File: config.mk
export PLATFORM = asap7
export DESIGN_NAME = rgmii_clk_gen
export DESIGN_NICKNAME = d
export VERILOG_FILES = /design/src/rtl/rgmii_clk_pkg.sv /design/src/rtl/rgmii_speed_sync.sv /design/src/rtl/rgmii_clk_gen.sv
export SDC_FILE = /design/constraint.sdc
export NUM_CORES = 1
export LEC_CHECK = 0
export BUFFER_PORTS_ARGS = -buffer_cell BUFx2_ASAP7_75t_R
export CORE_AREA = 2 2 8 9.7
export CORNER = TC
export CTS_CLUSTER_DIAMETER = 50
export DETAILED_ROUTE_END_ITERATION = 10
export DIE_AREA = 0 0 10 11.7
export HOLD_SLACK_MARGIN = 6.0
export REMOVE_ABC_BUFFERS = 1
export SETUP_SLACK_MARGIN = 10.0
export SLEW_MARGIN = 30
export SYNTH_ARGS = -nofsm -noshare
export SYNTH_HDL_FRONTEND = slang
export SYNTH_SLANG_ARGS = --single-unit
File: constraint.sdc
# times in ps, capacitances in fF
create_clock -name clk -period 300 [get_ports clk]
set_input_delay 30 -clock clk [delete_from_list [all_inputs] [get_ports clk]]
set_output_delay 30 -clock clk [all_outputs]
set_load 0.5 [all_outputs]
File: src/rtl/rgmii_clk_pkg.sv
// rtl/rgmii_clk_pkg.sv - shared speed encodings, FSM states and helpers for the RGMII clock generator
package rgmii_clk_pkg;

    localparam logic [1:0] SPD_10   = 2'b00;
    localparam logic [1:0] SPD_100  = 2'b01;
    localparam logic [1:0] SPD_1000 = 2'b10;

    typedef enum logic [1:0] {
        RUN   = 2'd0,
        DRAIN = 2'd1,
        HOLD  = 2'd2
    } state_t;

    // Number of bits needed to count 0..value-1 (returns 0 for value <= 1).
    function automatic int clog2(input int value);
        int r;
        r = 0;
        while ((1 << r) < value) begin
            r = r + 1;
        end
        return r;
    endfunction

endpackage

File: src/rtl/rgmii_speed_sync.sv
// rtl/rgmii_speed_sync.sv - multi-stage synchroniser for the asynchronous speed request
module rgmii_speed_sync
    import rgmii_clk_pkg::*;
#(
    parameter int STAGES = 2
) (
    input  logic       i_clk,
    input  logic       i_rst,
    input  logic [1:0] i_speed,
    output logic [1:0] o_speed
);

    logic [1:0] r_sync [STAGES];

    // Shift the request through STAGES flops; reset to gigabit so the clock starts in bypass.
    always_ff @(posedge i_clk or posedge i_rst) begin
        if (i_rst) begin
            for (int i = 0; i < STAGES; i++) begin
                r_sync[i] <= SPD_1000;
            end
        end else begin
            r_sync[0] <= i_speed;
            for (int i = 1; i < STAGES; i++) begin
                r_sync[i] <= r_sync[i-1];
            end
        end
    end

    // 2'b11 is treated as gigabit so downstream logic only ever sees three encodings.
    assign o_speed = r_sync[STAGES-1][1] ? SPD_1000 : r_sync[STAGES-1];

endmodule

File: src/rtl/rgmii_clk_gen.sv
// rtl/rgmii_clk_gen.sv - glitch-free RGMII MAC clock generator (bypass / divide-by-N)
module rgmii_clk_gen
    import rgmii_clk_pkg::*;
#(
    parameter int DIV_100     = 5,
    parameter int DIV_10      = 50,
    parameter int CNT_W       = 6,
    parameter int SYNC_STAGES = 2,
    parameter int HOLD_CYCLES = 4
) (
    input  logic       clk,
    input  logic       reset,
    input  logic [1:0] eth_speed,
    output logic       mac_clk,
    output logic       mac_clk_en,
    output logic [1:0] speed_active,
    output logic       switching
);

    localparam int DIV_MAX = (DIV_100 > DIV_10) ? DIV_100 : DIV_10;
    localparam int HOLD_W  = (HOLD_CYCLES < 2) ? 1 : clog2(HOLD_CYCLES);

    localparam logic [CNT_W-1:0]  L100_LAST = CNT_W'(DIV_100 - 1);
    localparam logic [CNT_W-1:0]  L100_HALF = CNT_W'(DIV_100 / 2);
    localparam logic [CNT_W-1:0]  L10_LAST  = CNT_W'(DIV_10 - 1);
    localparam logic [CNT_W-1:0]  L10_HALF  = CNT_W'(DIV_10 / 2);
    localparam logic [HOLD_W-1:0] HOLD_LAST = HOLD_W'(HOLD_CYCLES - 1);

    generate
        if (DIV_100 < 2 || DIV_10 < 2 || HOLD_CYCLES < 1 || SYNC_STAGES < 2 ||
            CNT_W < clog2(DIV_MAX)) begin : g_param_err
            $error("rgmii_clk_gen: illegal parameter combination");
        end
    endgenerate

    state_t            r_state;
    state_t            w_state_nxt;
    logic [HOLD_W-1:0] r_hold_cnt;
    logic [1:0]        r_speed_active;
    logic [1:0]        r_spd_d;
    logic [CNT_W-1:0]  r_cnt;
    logic              r_clk_int;
    logic              r_gate_n;
    logic [1:0]        w_spd_s;
    logic              w_divided;
    logic              w_spd_changed;
    logic              w_div_step;
    logic [CNT_W-1:0]  w_last;
    logic [CNT_W-1:0]  w_half;

    rgmii_speed_sync #(
        .STAGES (SYNC_STAGES)
    ) u_speed_sync (
        .i_clk   (clk),
        .i_rst   (reset),
        .i_speed (eth_speed),
        .o_speed (w_spd_s)
    );

    assign w_divided     = (r_speed_active != SPD_1000);
    assign w_spd_changed = (w_spd_s != r_spd_d);
    assign w_last        = (r_speed_active == SPD_10) ? L10_LAST : L100_LAST;
    assign w_half        = (r_speed_active == SPD_10) ? L10_HALF : L100_HALF;
    // Keep dividing in RUN, and in DRAIN only long enough to finish a high phase already started.
    assign w_div_step    = ((r_state == RUN) && w_divided) || ((r_state == DRAIN) && r_clk_int);

    // State register.
    always_ff @(posedge clk or posedge reset) begin
        if (reset) begin
            r_state <= HOLD;
        end else begin
            r_state <= w_state_nxt;
        end
    end

    // Next state: leave RUN on any request change, drain until both clock sources are low, then hold.
    always_comb begin
        w_state_nxt = r_state;
        case (r_state)
            RUN:     if (w_spd_s != r_speed_active) w_state_nxt = DRAIN;
            DRAIN:   if (!r_clk_int && !r_gate_n)   w_state_nxt = HOLD;
            HOLD:    if (!w_spd_changed && r_hold_cnt == HOLD_LAST) w_state_nxt = RUN;
            default: w_state_nxt = HOLD;
        endcase
    end

    // Hold counter restarts whenever the request moves; the new speed is latched on leaving HOLD.
    always_ff @(posedge clk or posedge reset) begin
        if (reset) begin
            r_hold_cnt     <= '0;
            r_speed_active <= SPD_1000;
            r_spd_d        <= SPD_1000;
        end else begin
            r_spd_d <= w_spd_s;
            if (r_state != HOLD || w_spd_changed) begin
                r_hold_cnt <= '0;
            end else if (r_hold_cnt == HOLD_LAST) begin
                r_hold_cnt     <= '0;
                r_speed_active <= w_spd_s;
            end else begin
                r_hold_cnt <= r_hold_cnt + HOLD_W'(1);
            end
        end
    end

    // Divider: high for the first floor(DIV/2) counts of each period, parked at zero otherwise.
    always_ff @(posedge clk or posedge reset) begin
        if (reset) begin
            r_cnt     <= '0;
            r_clk_int <= 1'b0;
        end else if (w_div_step) begin
            r_cnt     <= (r_cnt == w_last) ? '0 : r_cnt + CNT_W'(1);
            r_clk_int <= (r_cnt < w_half);
        end else begin
            r_cnt     <= '0;
            r_clk_int <= 1'b0;
        end
    end

    // Bypass gate changes on the falling edge so it only moves while clk is low.
    always_ff @(negedge clk or posedge reset) begin
        if (reset) begin
            r_gate_n <= 1'b0;
        end else begin
            r_gate_n <= (r_state == RUN) && (r_speed_active == SPD_1000);
        end
    end

    assign mac_clk      = (clk & r_gate_n) | r_clk_int;
    assign mac_clk_en   = (r_state == RUN) && (!w_divided || r_cnt == '0);
    assign speed_active = r_speed_active;
    assign switching    = (r_state != RUN);

endmodule

File: asap7_excerpts/config.mk
# Excerpt of asap7/config.mk
# A value set with ?= is a default, which the design's own settings replace.
export DONT_USE_CELLS          = *x1p*_ASAP7* *xp*_ASAP7*
export DONT_USE_CELLS          += SDF* ICG*
export IO_PLACER_H             ?= M4
export IO_PLACER_V             ?= M5
export PLACE_DENSITY ?= 0.60
export MIN_ROUTING_LAYER       ?= M2
export MIN_CLK_ROUTING_LAYER   ?= M4
export MAX_ROUTING_LAYER       ?= M7
File: asap7_excerpts/tech.lef
# Excerpt of asap7/lef/asap7_tech_1x_201209.lef
LAYER M2
  TYPE ROUTING ;
  DIRECTION HORIZONTAL ;
  WIDTH 0.018 ;
  PITCH 0.045 0.036 ;
END M2
LAYER M3
  TYPE ROUTING ;
  DIRECTION VERTICAL ;
  PITCH 0.036 ;
  WIDTH 0.018 ;
END M3
LAYER M4
  TYPE ROUTING ;
  DIRECTION HORIZONTAL ;
  PITCH 0.048 ;
  WIDTH 0.024 ;
END M4
LAYER M5
  TYPE ROUTING ;
  DIRECTION VERTICAL ;
  PITCH 0.048 ;
  WIDTH 0.024 ;
END M5
LAYER M6
  TYPE ROUTING ;
  DIRECTION HORIZONTAL ;
  PITCH 0.064 ;
  WIDTH 0.032 ;
END M6
LAYER M7
  TYPE ROUTING ;
  DIRECTION VERTICAL ;
  PITCH 0.064 ;
  WIDTH 0.032 ;
  TYPE ROUTING ;
  DIRECTION VERTICAL ;
END M7
# Excerpt of asap7/lef/asap7sc7p5t_28_R_1x_220121a.lef
SITE asap7sc7p5t
  CLASS CORE ;
  SIZE 0.054 BY 0.270 ;
END asap7sc7p5t
File: asap7_excerpts/setRC.tcl
# Excerpt of asap7/setRC.tcl
# Resistance in kohm and capacitance in fF, per um of wire. Final timing uses extracted values instead.
set_layer_rc -layer M2 -resistance 4.62311E-02 -capacitance 1.84542E-01
set_layer_rc -layer M3 -resistance 3.63251E-02 -capacitance 1.53955E-01
set_layer_rc -layer M4 -resistance 2.03083E-02 -capacitance 1.89434E-01
set_layer_rc -layer M5 -resistance 1.93005E-02 -capacitance 1.71593E-01
set_layer_rc -layer M6 -resistance 1.18619E-02 -capacitance 1.76146E-01
set_layer_rc -layer M7 -resistance 1.25311E-02 -capacitance 1.47030E-01
set_wire_rc -signal -resistance 3.23151E-02 -capacitance 1.73323E-01
set_wire_rc -clock -resistance 5.13971E-02 -capacitance 1.44549E-01
File: asap7_excerpts/cells.lib
/* Excerpt of the cell library that the flow read, with its values unchanged. Cells: for some kinds
   of gate, the type with the most instances after synthesis of run 1. Units and nominal conditions,
   the same in each file, are given once. Other cells, attributes and tables are omitted. */
/* asap7/lib/NLDM/asap7sc7p5t_INVBUF_RVT_TT_nldm_220122.lib.gz */
library (asap7sc7p5t_INVBUF_RVT_TT_nldm_211120) {
  delay_model : table_lookup;
  capacitive_load_unit (1,ff);
  leakage_power_unit : "1pW";
  time_unit : "1ps";
  voltage_unit : "1V";
  nom_temperature : 25;
  nom_voltage : 0.7;
  operating_conditions (PVT_0P7V_25C) {
    process : 1;
    temperature : 25;
    voltage : 0.7;
  }
  cell (INVx1_ASAP7_75t_R) {
    area : 0.04374;
    leakage_power () {
      value : 51.1588;
    }
    pin (Y) {
      direction : output;
      function : "!A";
    }
    pin (A) {
      direction : input;
      capacitance : 0.619928;
    }
  }
}
/* asap7/lib/NLDM/asap7sc7p5t_SEQ_RVT_TT_nldm_220123.lib */
library (asap7sc7p5t_SEQ_RVT_TT_nldm_220123) {
  cell (DFFASRHQNx1_ASAP7_75t_R) {
    area : 0.37908;
    leakage_power () {
      value : 288.555;
    }
    pin (QN) {
      direction : output;
      function : "IQN";
    }
    pin (CLK) {
      direction : input;
      capacitance : 0.462899;
    }
    pin (D) {
      direction : input;
      capacitance : 0.561679;
    }
    pin (RESETN) {
      direction : input;
      capacitance : 0.73979;
    }
    pin (SETN) {
      direction : input;
      capacitance : 1.07945;
    }
    ff (IQN,IQNN) {
      clear : "!SETN";
      clocked_on : "CLK";
      next_state : "!D";
      preset : "!RESETN";
    }
  }
}
/* asap7/lib/NLDM/asap7sc7p5t_SIMPLE_RVT_TT_nldm_211120.lib.gz */
library (asap7sc7p5t_SIMPLE_RVT_TT_nldm_211120) {
  cell (AND3x1_ASAP7_75t_R) {
    area : 0.08748;
    leakage_power () {
      value : 100.76;
    }
    pin (Y) {
      direction : output;
      function : "(A * B * C)";
    }
    pin (A) {
      direction : input;
      capacitance : 0.589755;
    }
    pin (B) {
      direction : input;
      capacitance : 0.553015;
    }
    pin (C) {
      direction : input;
      capacitance : 0.55229;
    }
  }
  cell (NAND2x1_ASAP7_75t_R) {
    area : 0.08748;
    leakage_power () {
      value : 91.2355;
    }
    pin (Y) {
      direction : output;
      function : "(!A) + (!B)";
    }
    pin (A) {
      direction : input;
      capacitance : 0.990183;
    }
    pin (B) {
      direction : input;
      capacitance : 0.990331;
    }
  }
}
**Word-level counts from Yosys, hierarchy flattened**

Cells that the tools add are included.

- Add/sub/neg operators: 2
- Order comparisons: 1
- Equality and inequality tests: 12
- Multiplexer cells: 12
- Bitwise logic cells: 3
- Reductions and logical operators: 19

Operators with widths:

| cell | number |
|---|---|
| 6-bit 2-to-1 mux | 3 |
| 2-bit 2-to-1 mux | 6 |
| 6-bit by 1-bit adder with 6-bit output (second input constant) | 1 |
| 2-bit equality test (second input constant) | 3 |
| 6-bit equality test | 1 |
| 1-bit logical AND | 6 |
| 6-bit zero test | 1 |
| 6-bit by 5-bit < comparator with 1-bit output | 1 |
| 2-bit inequality test (second input constant) | 3 |
| 2-bit one-hot mux with 3 select lines | 1 |
| 5-bit 2-to-1 mux | 1 |
| 1-bit zero test | 4 |
| 2-bit zero test | 2 |
| 2-bit by 1-bit inequality test with 1-bit output (second input constant) | 2 |
| 2-bit inequality test | 2 |
| 1-bit logical OR | 3 |
| 3-bit AND reduction | 1 |
| 2-bit by 1-bit adder with 2-bit output (second input constant) | 1 |
| 2-bit by 1-bit equality test with 1-bit output (second input constant) | 1 |
| 2-bit AND reduction | 1 |
| 2-bit nonzero test | 1 |
| 1-bit AND | 1 |
| 1-bit 2-to-1 mux | 1 |
| 1-bit NOT | 1 |
| 1-bit OR | 1 |

- Flip-flop bits (word level): 20
- Input port bits: 4
- Output and inout port bits: 5
- Word-level logic and storage cells: 58

**Longest topological paths before layout**

Gate-level depths: netlist of run 1.

- Depth after elaboration: 6
- Gate-level depth with buffers: 5
- Mapped depth without buffers: 4

**By module**

Synthesis of run 1 repeated with hierarchy kept, for this count alone.

- Cells, all modules: 93
- Area, all modules: 14.828 um^2

By module, submodules not included:

| module | instances | cells an instance | area each (um^2) | sequential area each (um^2) |
|---|---|---|---|---|
| rgmii_clk_gen | 1 | 82 | 12.830 | 6.065 |
| rgmii_speed_sync | 1 | 11 | 1.997 | 1.516 |

**Use of the excerpt's cells after synthesis of run 1**

Instances and area:

| library cell | number | area (um^2) |
|---|---|---|
| DFFASRHQNx1 | 20 | 7.582 |
| NAND2x1 | 9 | 0.787 |
| INVx1 | 9 | 0.394 |
| AND3x1 | 8 | 0.700 |
| types not in the excerpt (23) | 51 | 5.540 |
| total | 97 | 15.003 |

==> results by group, run 1 <==
Layout
  – N_diodes: 0
  – Share of layout cells above drive strength 1: 0.374
  – Layout net count: 144
  – Area Growth Syn to Fin: 26.4%
  – Post-Route Utilization: 0.438

Worst setup path
  – CP Data Arrival Time: roughly 310 ps
  – Worst path max stage delay: about 63 ps
  – Worst setup SP type: flop
  – Register-to-Register Path Depth: 2
  – Crit path required time: 270 ps
  – Slowest-stage cell, CP: DFFASRHQNx1
  – Worst Path Max Fanout: 2
  – Kind of critical path: flop to primary output
  – Crit. End Element: primary output
  – Crit path cell chain: OAI21x1 > BUFx3

Clocking
  – CTS Buf Count: 3
  – Clock transition at path regs: about 38 ps
  – H-Tree Depth: 1
  – CTS Root Buffer Type: BUFx2
  – TritonCTS clock tree: done
  – Maximum clock insertion buffer count: 2
  – Worst skew pair latency: slightly above 60 ps

Routing
  – Total Wirelength: roughly 250 um
  – Final ANT Viol Nets: 0
  – Residual DRC: 0
  – Initial DRC count: 24
  – DRT Pass-1 Iters: 2
  – Routed length per placed instance: between 1 and 1.5 um
  – Via count: around 1,000
  – Vias/cell: 5.06

STA
  – Slew @ Worst Pin: roughly 63 ps
  – Final hold violations: 0
  – RSZ-0062 raised after global routing: true
  – Slew Limit Fails: 0
  – Worst rel slew slack: 0.804
  – Worst setup margin: -40.2 ps
  – Clock skew: about 14 ps
  – Final Setup Violations: 1

Global route
  – Global-route wire length before repair: 426 um
  – Vias in the first global route: 1,024
  – Largest net degree at the start of global routing: 20
  – Total gr overflow: 0
  – GR Util All Layers: 0.0280

Min path
  – Hold Path Class: input pin to asynchronous set/reset pin

Placed design
  – Gpl congestion: between 0.4 and 0.5
  – Final HPWL DP: 204 um
  – IO buf count: 8

Floorplan
  – # rows: 27
  – Die Y: 11.7 um
  – Core Box Area: between 40 and 50 um^2
  – Die area: about 120 um^2
  – Initial Util: 0.346
  – Chip Width: 10 um
  – Top Ports: 9

Pwr
  – Max VDD drop: around 1.9 mV
  – PD cells: about 11,000 mW/mm^2
  – Tot Pwr: around 200 uW
  – Leakage Power: 13.8 nW

Synthesis
  – Syn avg cell area: approximately 0.15 um^2
  – Yosys cell types: 27
  – Total number of yosys warnings: 1
  – FF+latch count, synth: 20
  – Synthesized instance count: between 90 and 100
  – Sequential area share after synthesis: 0.505
  – Mapped cell area: ~15 um^2

Run
  – Max-cap violations: 0

Run status
  – Status: complete, but fails checks
  – Failing checks: setup timing
[sequential cells by signal (all words and copies together) (netlist names)]
register,cells
u_speed_sync.r_sync,4
r_cnt,6
r_spd_d,2
r_gate_n,1
r_state,2
r_clk_int,1
r_hold_cnt,2
speed_active,2
[stage by stage]
step	hold slack (ps)	setup TNS [ps]	area [um^2]	setup WS [ps]	std cells
4_1_cts	7.81	-41.0	18.9	-41.0	192
3_3_place_gp	35.5	0	18.0	15.1	180
3_5_place_dp	35.5	0	18.0	12.7	180
2_1_floorplan	19.6	-3.28	15.3	-3.28	112
6_report	8.40	-40.2	19.0	-40.2	193
5_1_grt	6.71	-48.4	19.0	-48.4	193
[area by class of cell]
class | count | area (um^2)
Clock buffer | 4 | 0.306
Clock inverter | 3 | 0.160
Fill cell | 229 | 24.3
Inverter | 10 | 0.467
Multi-Input combinational cell | 61 | 6.34
Sequential cell | 20 | 7.58
Tap cell | 54 | 1.57
Tie cell | 20 | 0.875
Timing Repair Buffer | 21 | 1.66
[synth_stat cells]
master       instances  area [um^2]
AND2x2               5        0.437
AND2x4               3        0.437
AND3x1               8        0.700
AND3x2               2        0.204
AND4x1               3        0.306
AND4x2               1        0.117
AO21x1               4        0.350
AO22x1               1        0.131
AO32x1               1        0.117
AOI21x1              2        0.233
BUFx3                1       0.0875
BUFx6f               3        0.437
DFFASRHQNx1         20         7.58
INVx1                9        0.394
INVx2                2        0.117
NAND2x1              9        0.787
NOR2x1               3        0.262
OA211x2              2        0.233
OA21x2               2        0.204
OAI21x1              2        0.233
OR2x2                3        0.262
OR3x1                2        0.175
OR4x2                1        0.117
OR5x1                2        0.233
TIEHIx1              1       0.0437
XNOR2x2              2        0.321
XOR2x2               3        0.481
[logic make-up after synthesis]
logic type,after synthesis,synth area share
AND/OR/NAND/NOR,42,0.269
XOR/XNOR,5,0.0534
flip-flops,20,0.505
other,1,0.00292
buffers and inverters,15,0.0690
AO/OA/AOI/OAI,14,0.100
[power by group]
part,switching (mW),internal [mW],leakage (nW)
clock,0.0306,0.0151,0.651
sequential,0.00739,0.0687,3.14
combinational,0.0370,0.0408,10.1
total,0.0750,0.125,13.8
[critical path, delay by kind of cell (launching register included)]
kind,cells,cell delay [ps]
flip-flops,1,63
AO/OA/AOI/OAI,1,17
buffers and inverters,1,19
[per-layer routing]
metal	up-vias	GRT usage	wire length [um]
M1	385	-	-
M2	549	0.0516	85
M3	32	0.0621	137
M4	11	0.00833	15
M5	0	0.0128	12
M6	0	0	0
M7	-	0	0
[cells in the final DEF (no fill, tap or decap), drive strengths merged, types with 4 or more instances in the layout]
cell type / netlist / routed
DFFASRHQN: 20 / 20
AND2: 8 / 8
BUF: 4 / 25
NAND2: 9 / 9
AND4: 4 / 4
INV: 11 / 13
AO21: 4 / 4
TIEHI: 1 / 20
AND3: 10 / 10
[final timing paths]
| check | startpoint | to | slack (ps) |
|---|---|---|---|
| setup / recovery | r_gate_n | mac_clk | -40 |
| hold / removal | reset | r_cnt[2] | 8 |
| setup reg to reg | r_gate_n | r_state[1] | 9 |
| hold reg to reg | u_speed_sync.r_sync[2] | u_speed_sync.r_sync[0] | 45 |
| max in group asynchronous | reset | r_gate_n | 165 |
| min in group clk | eth_speed[0] | u_speed_sync.r_sync[2] | 8 |
[repair_timing]
item / CTS / global route
setup buffers: 3 / 0
endpoints found under the hold margin: 2 / 1
hold buffers: 4 / 1
resized for setup: 1 / 0
gates cloned: 0 / 0
endpoints found under the setup margin: 3 / 2
pin swaps: 1 / 2
Power figures use the tool's default switching activity.
==> run 2, diff against run 1 <==
--- a/config.mk
+++ b/config.mk
@@ -5,13 +5,14 @@
 export SDC_FILE = /design/constraint.sdc
 export NUM_CORES = 1
 export LEC_CHECK = 0
-export BUFFER_PORTS_ARGS = -buffer_cell BUFx2_ASAP7_75t_R
+export BUFFER_PORTS_ARGS = -buffer_cell BUFx3_ASAP7_75t_R
 export CORE_AREA = 2 2 8 9.7
 export CORNER = TC
 export CTS_CLUSTER_DIAMETER = 50
 export DETAILED_ROUTE_END_ITERATION = 10
 export DIE_AREA = 0 0 10 11.7
 export HOLD_SLACK_MARGIN = 6.0
+export RECOVER_POWER = 50
 export REMOVE_ABC_BUFFERS = 1
 export SETUP_SLACK_MARGIN = 10.0
 export SLEW_MARGIN = 30
==> results by group, run 2 (synthesis results as in run 1) <==
Floorplan
  – Chip Width: 10 um (unchanged)
  – # rows: 27 (unchanged)
  – Die Y: 11.7 um (unchanged)
  – Die area: 117 um^2 (unchanged)
  – Top Ports: 9 (unchanged)
  – Core Box Area: 43.3 um^2 (unchanged)
  – Initial Util: 0.346 (unchanged)

Pwr
  – PD cells: 10,600 mW/mm^2 (+0.59%)
  – Max VDD drop: 1.93 mV (about the same)
  – Leakage Power: 14.0 nW (+1.0%)
  – Tot Pwr: 201 uW (+0.44%)

Routing
  – Via count: 971 (-0.61%)
  – Total Wirelength: 243 um (-2.8%)
  – Final ANT Viol Nets: 0 (unchanged)
  – Initial DRC count: 27 (+13%)
  – Routed length per placed instance: 1.27 um (-2.3%)
  – Residual DRC: 0 (unchanged)
  – DR WL M4: 12 um (-20%)
  – M3 WL: 137 um (unchanged)
  – DRT Pass-1 Iters: 2 (unchanged)
  – M2 Wirelength: 84 um (-1.2%)
  – Vias/cell: 5.06 (about the same)

Global route
  – Total gr overflow: 0 (unchanged)
  – GR Util All Layers: 0.0281 (+0.0000618)
  – Global-route wire length before repair: 431 um (+1.2%)
  – Largest net degree at the start of global routing: 20 (unchanged)
  – Vias in the first global route: 984 (-3.9%)

Min path
  – Hold Path Class: input pin to flop

STA
  – Worst setup margin: -39.3 ps (+0.921 ps)
  – Slew @ Worst Pin: 89.6 ps (+26.8 ps)
  – Final hold violations: 0 (unchanged)
  – Hold slack final: 9.97 ps (+1.58 ps)
  – Slew Limit Fails: 0 (unchanged)
  – Clock skew: 13.7 ps (-0.269 ps)
  – Final Setup Violations: 1 (unchanged)
  – Worst rel slew slack: 0.720 (-0.0839)
  – RSZ-0062 raised after global routing: true
  – Fin Setup TNS: -39.3 ps (+0.921 ps)

Placed design
  – Placed Cells incl. Taps: 180 (unchanged)
  – Final HPWL DP: 196 um (-3.9%)
  – Gpl congestion: 0.486 (about the same)
  – IO buf count: 8 (unchanged)

Run status
  – Status: complete, but fails checks
  – Failing checks: setup timing

Layout
  – Number of flip-flops in the largest register: 6 (unchanged)
  – Largest regs: r_cnt x6, u_speed_sync.r_sync x4
  – Share of layout cells above drive strength 1: 0.370 (-0.00454)
  – Post-route insts no fill: 192 (-0.52%)
  – Layout net count: 143 (-0.69%)
  – N_diodes: 0 (unchanged)
  – Seq. cell area: 7.58 um^2 (unchanged)
  – Most frequent cells in the layout: DFFASRHQNx1 (20), TIEHIx1 (20), BUFx3 (13)
  – Multi-input gate area: 6.34 um^2 (unchanged)
  – Area Growth Syn to Fin: 26.2%
  – Most flop-heavy register: r_cnt
  – Fill cells: 238 (+3.9%)

Worst setup path
  – CP Data Arrival Time: 309 ps (about the same)
  – Worst path max stage delay: 63 ps (about the same)
  – Kind of critical path: flop to primary output
  – Crit path cell chain: OAI21x1 > BUFx3
  – Slowest-stage cell, CP: DFFASRHQNx1
  – Worst setup SP type: flop
  – CP bufs+invs: 1 (unchanged)
  – Crit path required time: 270 ps (about the same)
  – Crit. End Element: primary output
  – Crit path max-delay family: flip-flops
  – Worst Path Max Fanout: 2 (unchanged)

Clocking
  – Maximum clock insertion buffer count: 2 (unchanged)
  – H-Tree Depth: 1 (unchanged)
  – CTS Root Buffer Type: BUFx2
  – TritonCTS clock tree: done
  – CTS Buf Count: 3 (unchanged)
  – CTS resizes: 0 (-1)
  – Clock transition at path regs: 37 ps (about the same)
  – Worst skew pair latency: 60 ps (about the same)

Run
  – Max-cap violations: 0 (unchanged)
==> run 2: worst register-to-register path, delay by kind of cell, from the launching register on <==
family / cells / stage delay [ps]
compound gates: 2 / 70
flops: 1 / 63
==> run 2: worst paths after layout <==
kind | startpoint | to | slack, ps | cells past startpoint
max | r_gate_n | mac_clk | -39 | 2
min | eth_speed[0] | u_speed_sync.r_sync[2] | 10 | 3
max reg2reg | r_gate_n | r_state[1] | 4 | 2
min reg2reg | u_speed_sync.r_sync[3] | u_speed_sync.r_sync[1] | 45 | 1
max in group asynchronous | reset | r_gate_n | 165 | 2
min in group asynchronous | reset | r_cnt[1] | 17 | 3
==> run 2: stage by stage <==
| step | util | area, um^2 | setup WS, ps |
|---|---|---|---|
| 3_5_place_dp | 0.418 | 18.1 | 12.0 |
| 2_1_floorplan | - | 15.3 | -3.28 |
| 6_report | 0.437 | 18.9 | -39.3 |
| 5_1_grt | 0.437 | 18.9 | -47.8 |
| 4_1_cts | 0.439 | 19.0 | -40.4 |
| 3_3_place_gp | 0.418 | 18.1 | 15.0 |
==> run 2: final cells by class <==
class	instances	share of cell area
multi-input cells	61	0.335
clock buffers	4	0.0162
clock inverters	3	0.00847
tie cells	20	0.0462
flip-flops and latches	20	0.400
well taps	54	0.0831
repair buffers	20	0.0862
inverters	10	0.0246
==> run 2: repair_timing <==
item                       CTS  global route
setup endpoints to repair    3             2
pin swaps                    1             0
hold endpoints to repair     2             0
hold buffers                 4             0
setup buffers                3             0
==> run 2: power by group <==
part	total (mW)	switching (mW)	internal (mW)	leakage, nW
Sequential	0.0764	0.00761	0.0688	3.14
Clock	0.0449	0.0298	0.0151	0.651
Combinational	0.0792	0.0372	0.0420	10.2
==> run 2: routing by layer <==
layer  up-vias  track usage  part of all wire
M6           0            0                 0
M4          15      0.00972             0.049
M7           -            0                 0
M1         383            -                 -
M3          38       0.0616              0.56
M5           0       0.0110             0.037
M2         535       0.0529              0.35
==> run 3, diff against run 2 <==
--- a/config.mk
+++ b/config.mk
@@ -6,11 +6,12 @@
 export NUM_CORES = 1
 export LEC_CHECK = 0
 export BUFFER_PORTS_ARGS = -buffer_cell BUFx3_ASAP7_75t_R
-export CORE_AREA = 2 2 8 9.7
+export CORE_AREA = 2 2 8 9.6
 export CORNER = TC
 export CTS_CLUSTER_DIAMETER = 50
 export DETAILED_ROUTE_END_ITERATION = 10
-export DIE_AREA = 0 0 10 11.7
+export DIE_AREA = 0 0 10 11.6
+export GPL_ROUTABILITY_DRIVEN = 0
 export HOLD_SLACK_MARGIN = 6.0
 export RECOVER_POWER = 50
 export REMOVE_ABC_BUFFERS = 1
@@ -18,4 +19,6 @@
 export SLEW_MARGIN = 30
 export SYNTH_ARGS = -nofsm -noshare
 export SYNTH_HDL_FRONTEND = slang
+export SYNTH_HIERARCHICAL = 1
+export SYNTH_MINIMUM_KEEP_SIZE = 0
 export SYNTH_SLANG_ARGS = --single-unit
==> results by group, run 3 <==
Pwr
  – Leakage Power: 14.3 nW (+2.4%)
  – PD cells: 12,200 mW/mm^2 (+15%)
  – Max VDD drop: 2.96 mV (+53%)

Layout
  – Multi-input gate area: 6.18 um^2 (-2.5%)
  – Fin area: 19.4 um^2 (+2.7%)
  – Most frequent cells in the layout: DFFASRHQNx1 (20), TIEHIx1 (20), BUFx2 (15)
  – Largest regs: r_cnt x6, u_speed_sync/r_sync x4
  – Area Growth Syn to Fin: 31.2%
  – Most flop-heavy register: r_cnt
  – Seq. cell area: 7.58 um^2 (unchanged)
  – Layout net count: 142 (-0.70%)
  – Number of flip-flops in the largest register: 6 (unchanged)
  – N_diodes: 0 (unchanged)
  – Share of layout cells above drive strength 1: 0.409 (+0.0392)
  – Fill cells: 228 (-4.2%)

Synthesis
  – Cell taking the most area after synthesis: DFFASRHQNx1
  – Mapped cell area: 14.8 um^2 (-1.2%)
  – Area contributors post-synth: DFFASRHQNx1 (51%), XOR2x2 (5.4%), NAND2x1 (4.7%)
  – Synthesized instance count: 93 (-4.1%)
  – Top-count cell post-synth: DFFASRHQNx1
  – Total number of yosys warnings: 33 (+32)
  – FF+latch count, synth: 20 (unchanged)
  – Sequential area share after synthesis: 0.511 (+0.00596)
  – Yosys cell types: 29 (+7.4%)
  – Top-area cell type share of the netlist area: 0.511 (+0.00596)
  – Ys flop type: DFFASRHQNx1
  – Syn avg cell area: 0.159 um^2 (+3.1%)
  – Post-synth top cells: DFFASRHQNx1 (20), INVx1 (10), NAND2x1 (8)
  – FFs w/ async S/R, synth: 1.00 (unchanged)

STA
  – Fin Setup TNS: -40.5 ps (-1.17 ps)
  – Clock skew: 13.8 ps (+0.127 ps)
  – RSZ-0062 raised after global routing: true
  – Slew Limit Fails: 0 (unchanged)
  – Worst rel slew slack: 0.741 (+0.0212)
  – Slew @ Worst Pin: 82.8 ps (-6.79 ps)
  – Worst setup margin: -40.5 ps (-1.17 ps)
  – Final hold violations: 0 (unchanged)
  – Final Setup Violations: 1 (unchanged)

Clocking
  – Maximum clock insertion buffer count: 2 (unchanged)
  – CTS Root Buffer Type: BUFx2
  – CTS resizes: 0 (unchanged)
  – H-Tree Depth: 1 (unchanged)
  – TritonCTS clock tree: done
  – CTS Buf Count: 3 (unchanged)
  – Clock transition at path regs: 43 ps (+6 ps)
  – Worst skew pair latency: 62 ps (+2 ps)

Run
  – Max-cap violations: 0 (unchanged)

Global route
  – Vias in the first global route: 955 (-2.9%)
  – Largest net degree at the start of global routing: 16 (-20%)
  – GR Util All Layers: 0.0274 (-0.000694)
  – Total gr overflow: 0 (unchanged)
  – Global-route wire length before repair: 410 um (-4.9%)

Routing
  – Total Wirelength: 244 um (+0.41%)
  – Final ANT Viol Nets: 0 (unchanged)
  – Via count: 935 (-3.7%)
  – DRT Pass-1 Iters: 2 (unchanged)
  – M3 WL: 127 um (-7.3%)
  – M2 Wirelength: 91 um (+8.3%)
  – Initial DRC count: 6 (-78%)
  – Routed length per placed instance: 1.28 um (+0.94%)
  – Residual DRC: 0 (unchanged)
  – Vias/cell: 4.90 (-3.2%)
  – DR WL M4: 17 um (+42%)

Placed design
  – Placed inst area: 18.0 um^2 (-0.81%)
  – Final HPWL DP: 184 um (-6.2%)
  – Pre-CTS setup slack: 12.7 ps (+0.700 ps)
  – IO buf count: 8 (unchanged)

Worst setup path
  – Worst Path Max Fanout: 2 (unchanged)
  – Register-to-Register Path Depth: 3 (+1)
  – CP bufs+invs: 1 (unchanged)
  – Crit path max-delay family: flip-flops
  – Worst path max stage delay: 63 ps (about the same)
  – Worst setup SP type: flop
  – Crit path required time: 270 ps (about the same)
  – Kind of critical path: flop to primary output
  – CP Data Arrival Time: 310 ps (about the same)
  – Crit path cell chain: OAI21x1 > BUFx3
  – Crit. End Element: primary output
  – Slowest-stage cell, CP: DFFASRHQNx1
  – Crit path depth: 2 (unchanged)

Floorplan
  – Initial Util: 0.342 (-0.00404)
  – Chip Width: 10 um (unchanged)
  – Die Y: 11.6 um (-0.85%)
  – Core Box Area: 43.3 um^2 (unchanged)
  – Top Ports: 9 (unchanged)
  – Die area: 116 um^2 (-0.85%)
  – # rows: 27 (unchanged)

Run status
  – Status: complete, but fails checks
  – Failing checks: setup timing

Min path
  – Hold Path Class: input pin to asynchronous set/reset pin
[run 3: cell types whose count changed in the layout (fill, tap and decap cells not counted), moves of 2 or more]
| cell | before | now |
|---|---|---|
| XOR2x2 | 3 | 5 |
| BUFx2 | 11 | 15 |
| INVx2 | 2 | 0 |
| AND2x2 | 5 | 7 |
| AND3x1 | 8 | 4 |
| AO21x1 | 4 | 2 |
| OR2x2 | 3 | 1 |
| AND2x4 | 3 | 1 |
| OA211x2 | 2 | 0 |
[run 3: metal layers]
layer | vias to the layer above | global-route usage | share of wire
M2 | 518 | 0.0520 | 0.37
M7 | - | 0 | 0
M3 | 36 | 0.0559 | 0.52
M5 | 0 | 0.0124 | 0.029
M6 | 0 | 0 | 0
M4 | 10 | 0.0129 | 0.070
M1 | 371 | - | -
[run 3: power breakdown]
part	total [mW]	internal [mW]	switching, mW
Combinational	0.0805	0.0451	0.0354
Sequential	0.0786	0.0684	0.0101
Clock	0.0779	0.0463	0.0315
Total	0.237	0.160	0.0771
[run 3: tightest hold or removal path: cells and delay by family]
family,cells,cell delay (ps)
buffers and inverters,4,68
[run 3: metrics by stage]
stage / power [mW] / util / std cells / hold WS (ps)
floorplan: 0.140 / - / 107 / 18.7
global placement: 0.164 / 0.415 / 175 / 34.1
finish: 0.237 / 0.449 / 191 / 9.12
global route: 0.246 / 0.449 / 191 / 10.9
CTS: 0.238 / 0.446 / 189 / 10.1
detailed placement: 0.165 / 0.415 / 175 / 34.2
[run 3: repair_timing]
item | 4_1_cts | 5_1_grt
pin swaps | 1 | 0
endpoints found under the setup margin | 4 | 4
hold endpoints to repair | 18 | 0
setup buffers | 1 | 2
hold buffers | 8 | 0
[run 3: kinds of logic (layout without fill, tap and decap cells)]
kind of cell,after synthesis,in the layout,share of synthesized area
DFF,20,20,0.511
xor gates and xnor gates,7,7,0.0757
and+or+nand+nor,40,40,0.273
other,2,20,0.00590
AOI/OAI and AO/OA,9,9,0.0678
buffers and inverters,15,41,0.0659
[run 3: final timing paths]
kind,startpoint,end,slack [ps]
worst max-delay path,r_gate_n,mac_clk,-40
worst min-delay path,reset,u_speed_sync/r_sync[2],9
worst max register to register,r_gate_n,r_state[0],4
worst min register to register,u_speed_sync/r_sync[3],u_speed_sync/r_sync[1],45
max in group asynchronous,reset,r_gate_n,148
min in group clk,eth_speed[1],u_speed_sync/r_sync[3],22
[run 3: cell type report]
cell class / instances / area share
repair buffers: 24 / 0.0990
tie cells: 20 / 0.0450
clock inverters: 2 / 0.00450
well taps: 54 / 0.0810
flip-flops and latches: 20 / 0.390
multi-input cells: 56 / 0.318
clock buffers: 5 / 0.0382
inverters: 10 / 0.0247
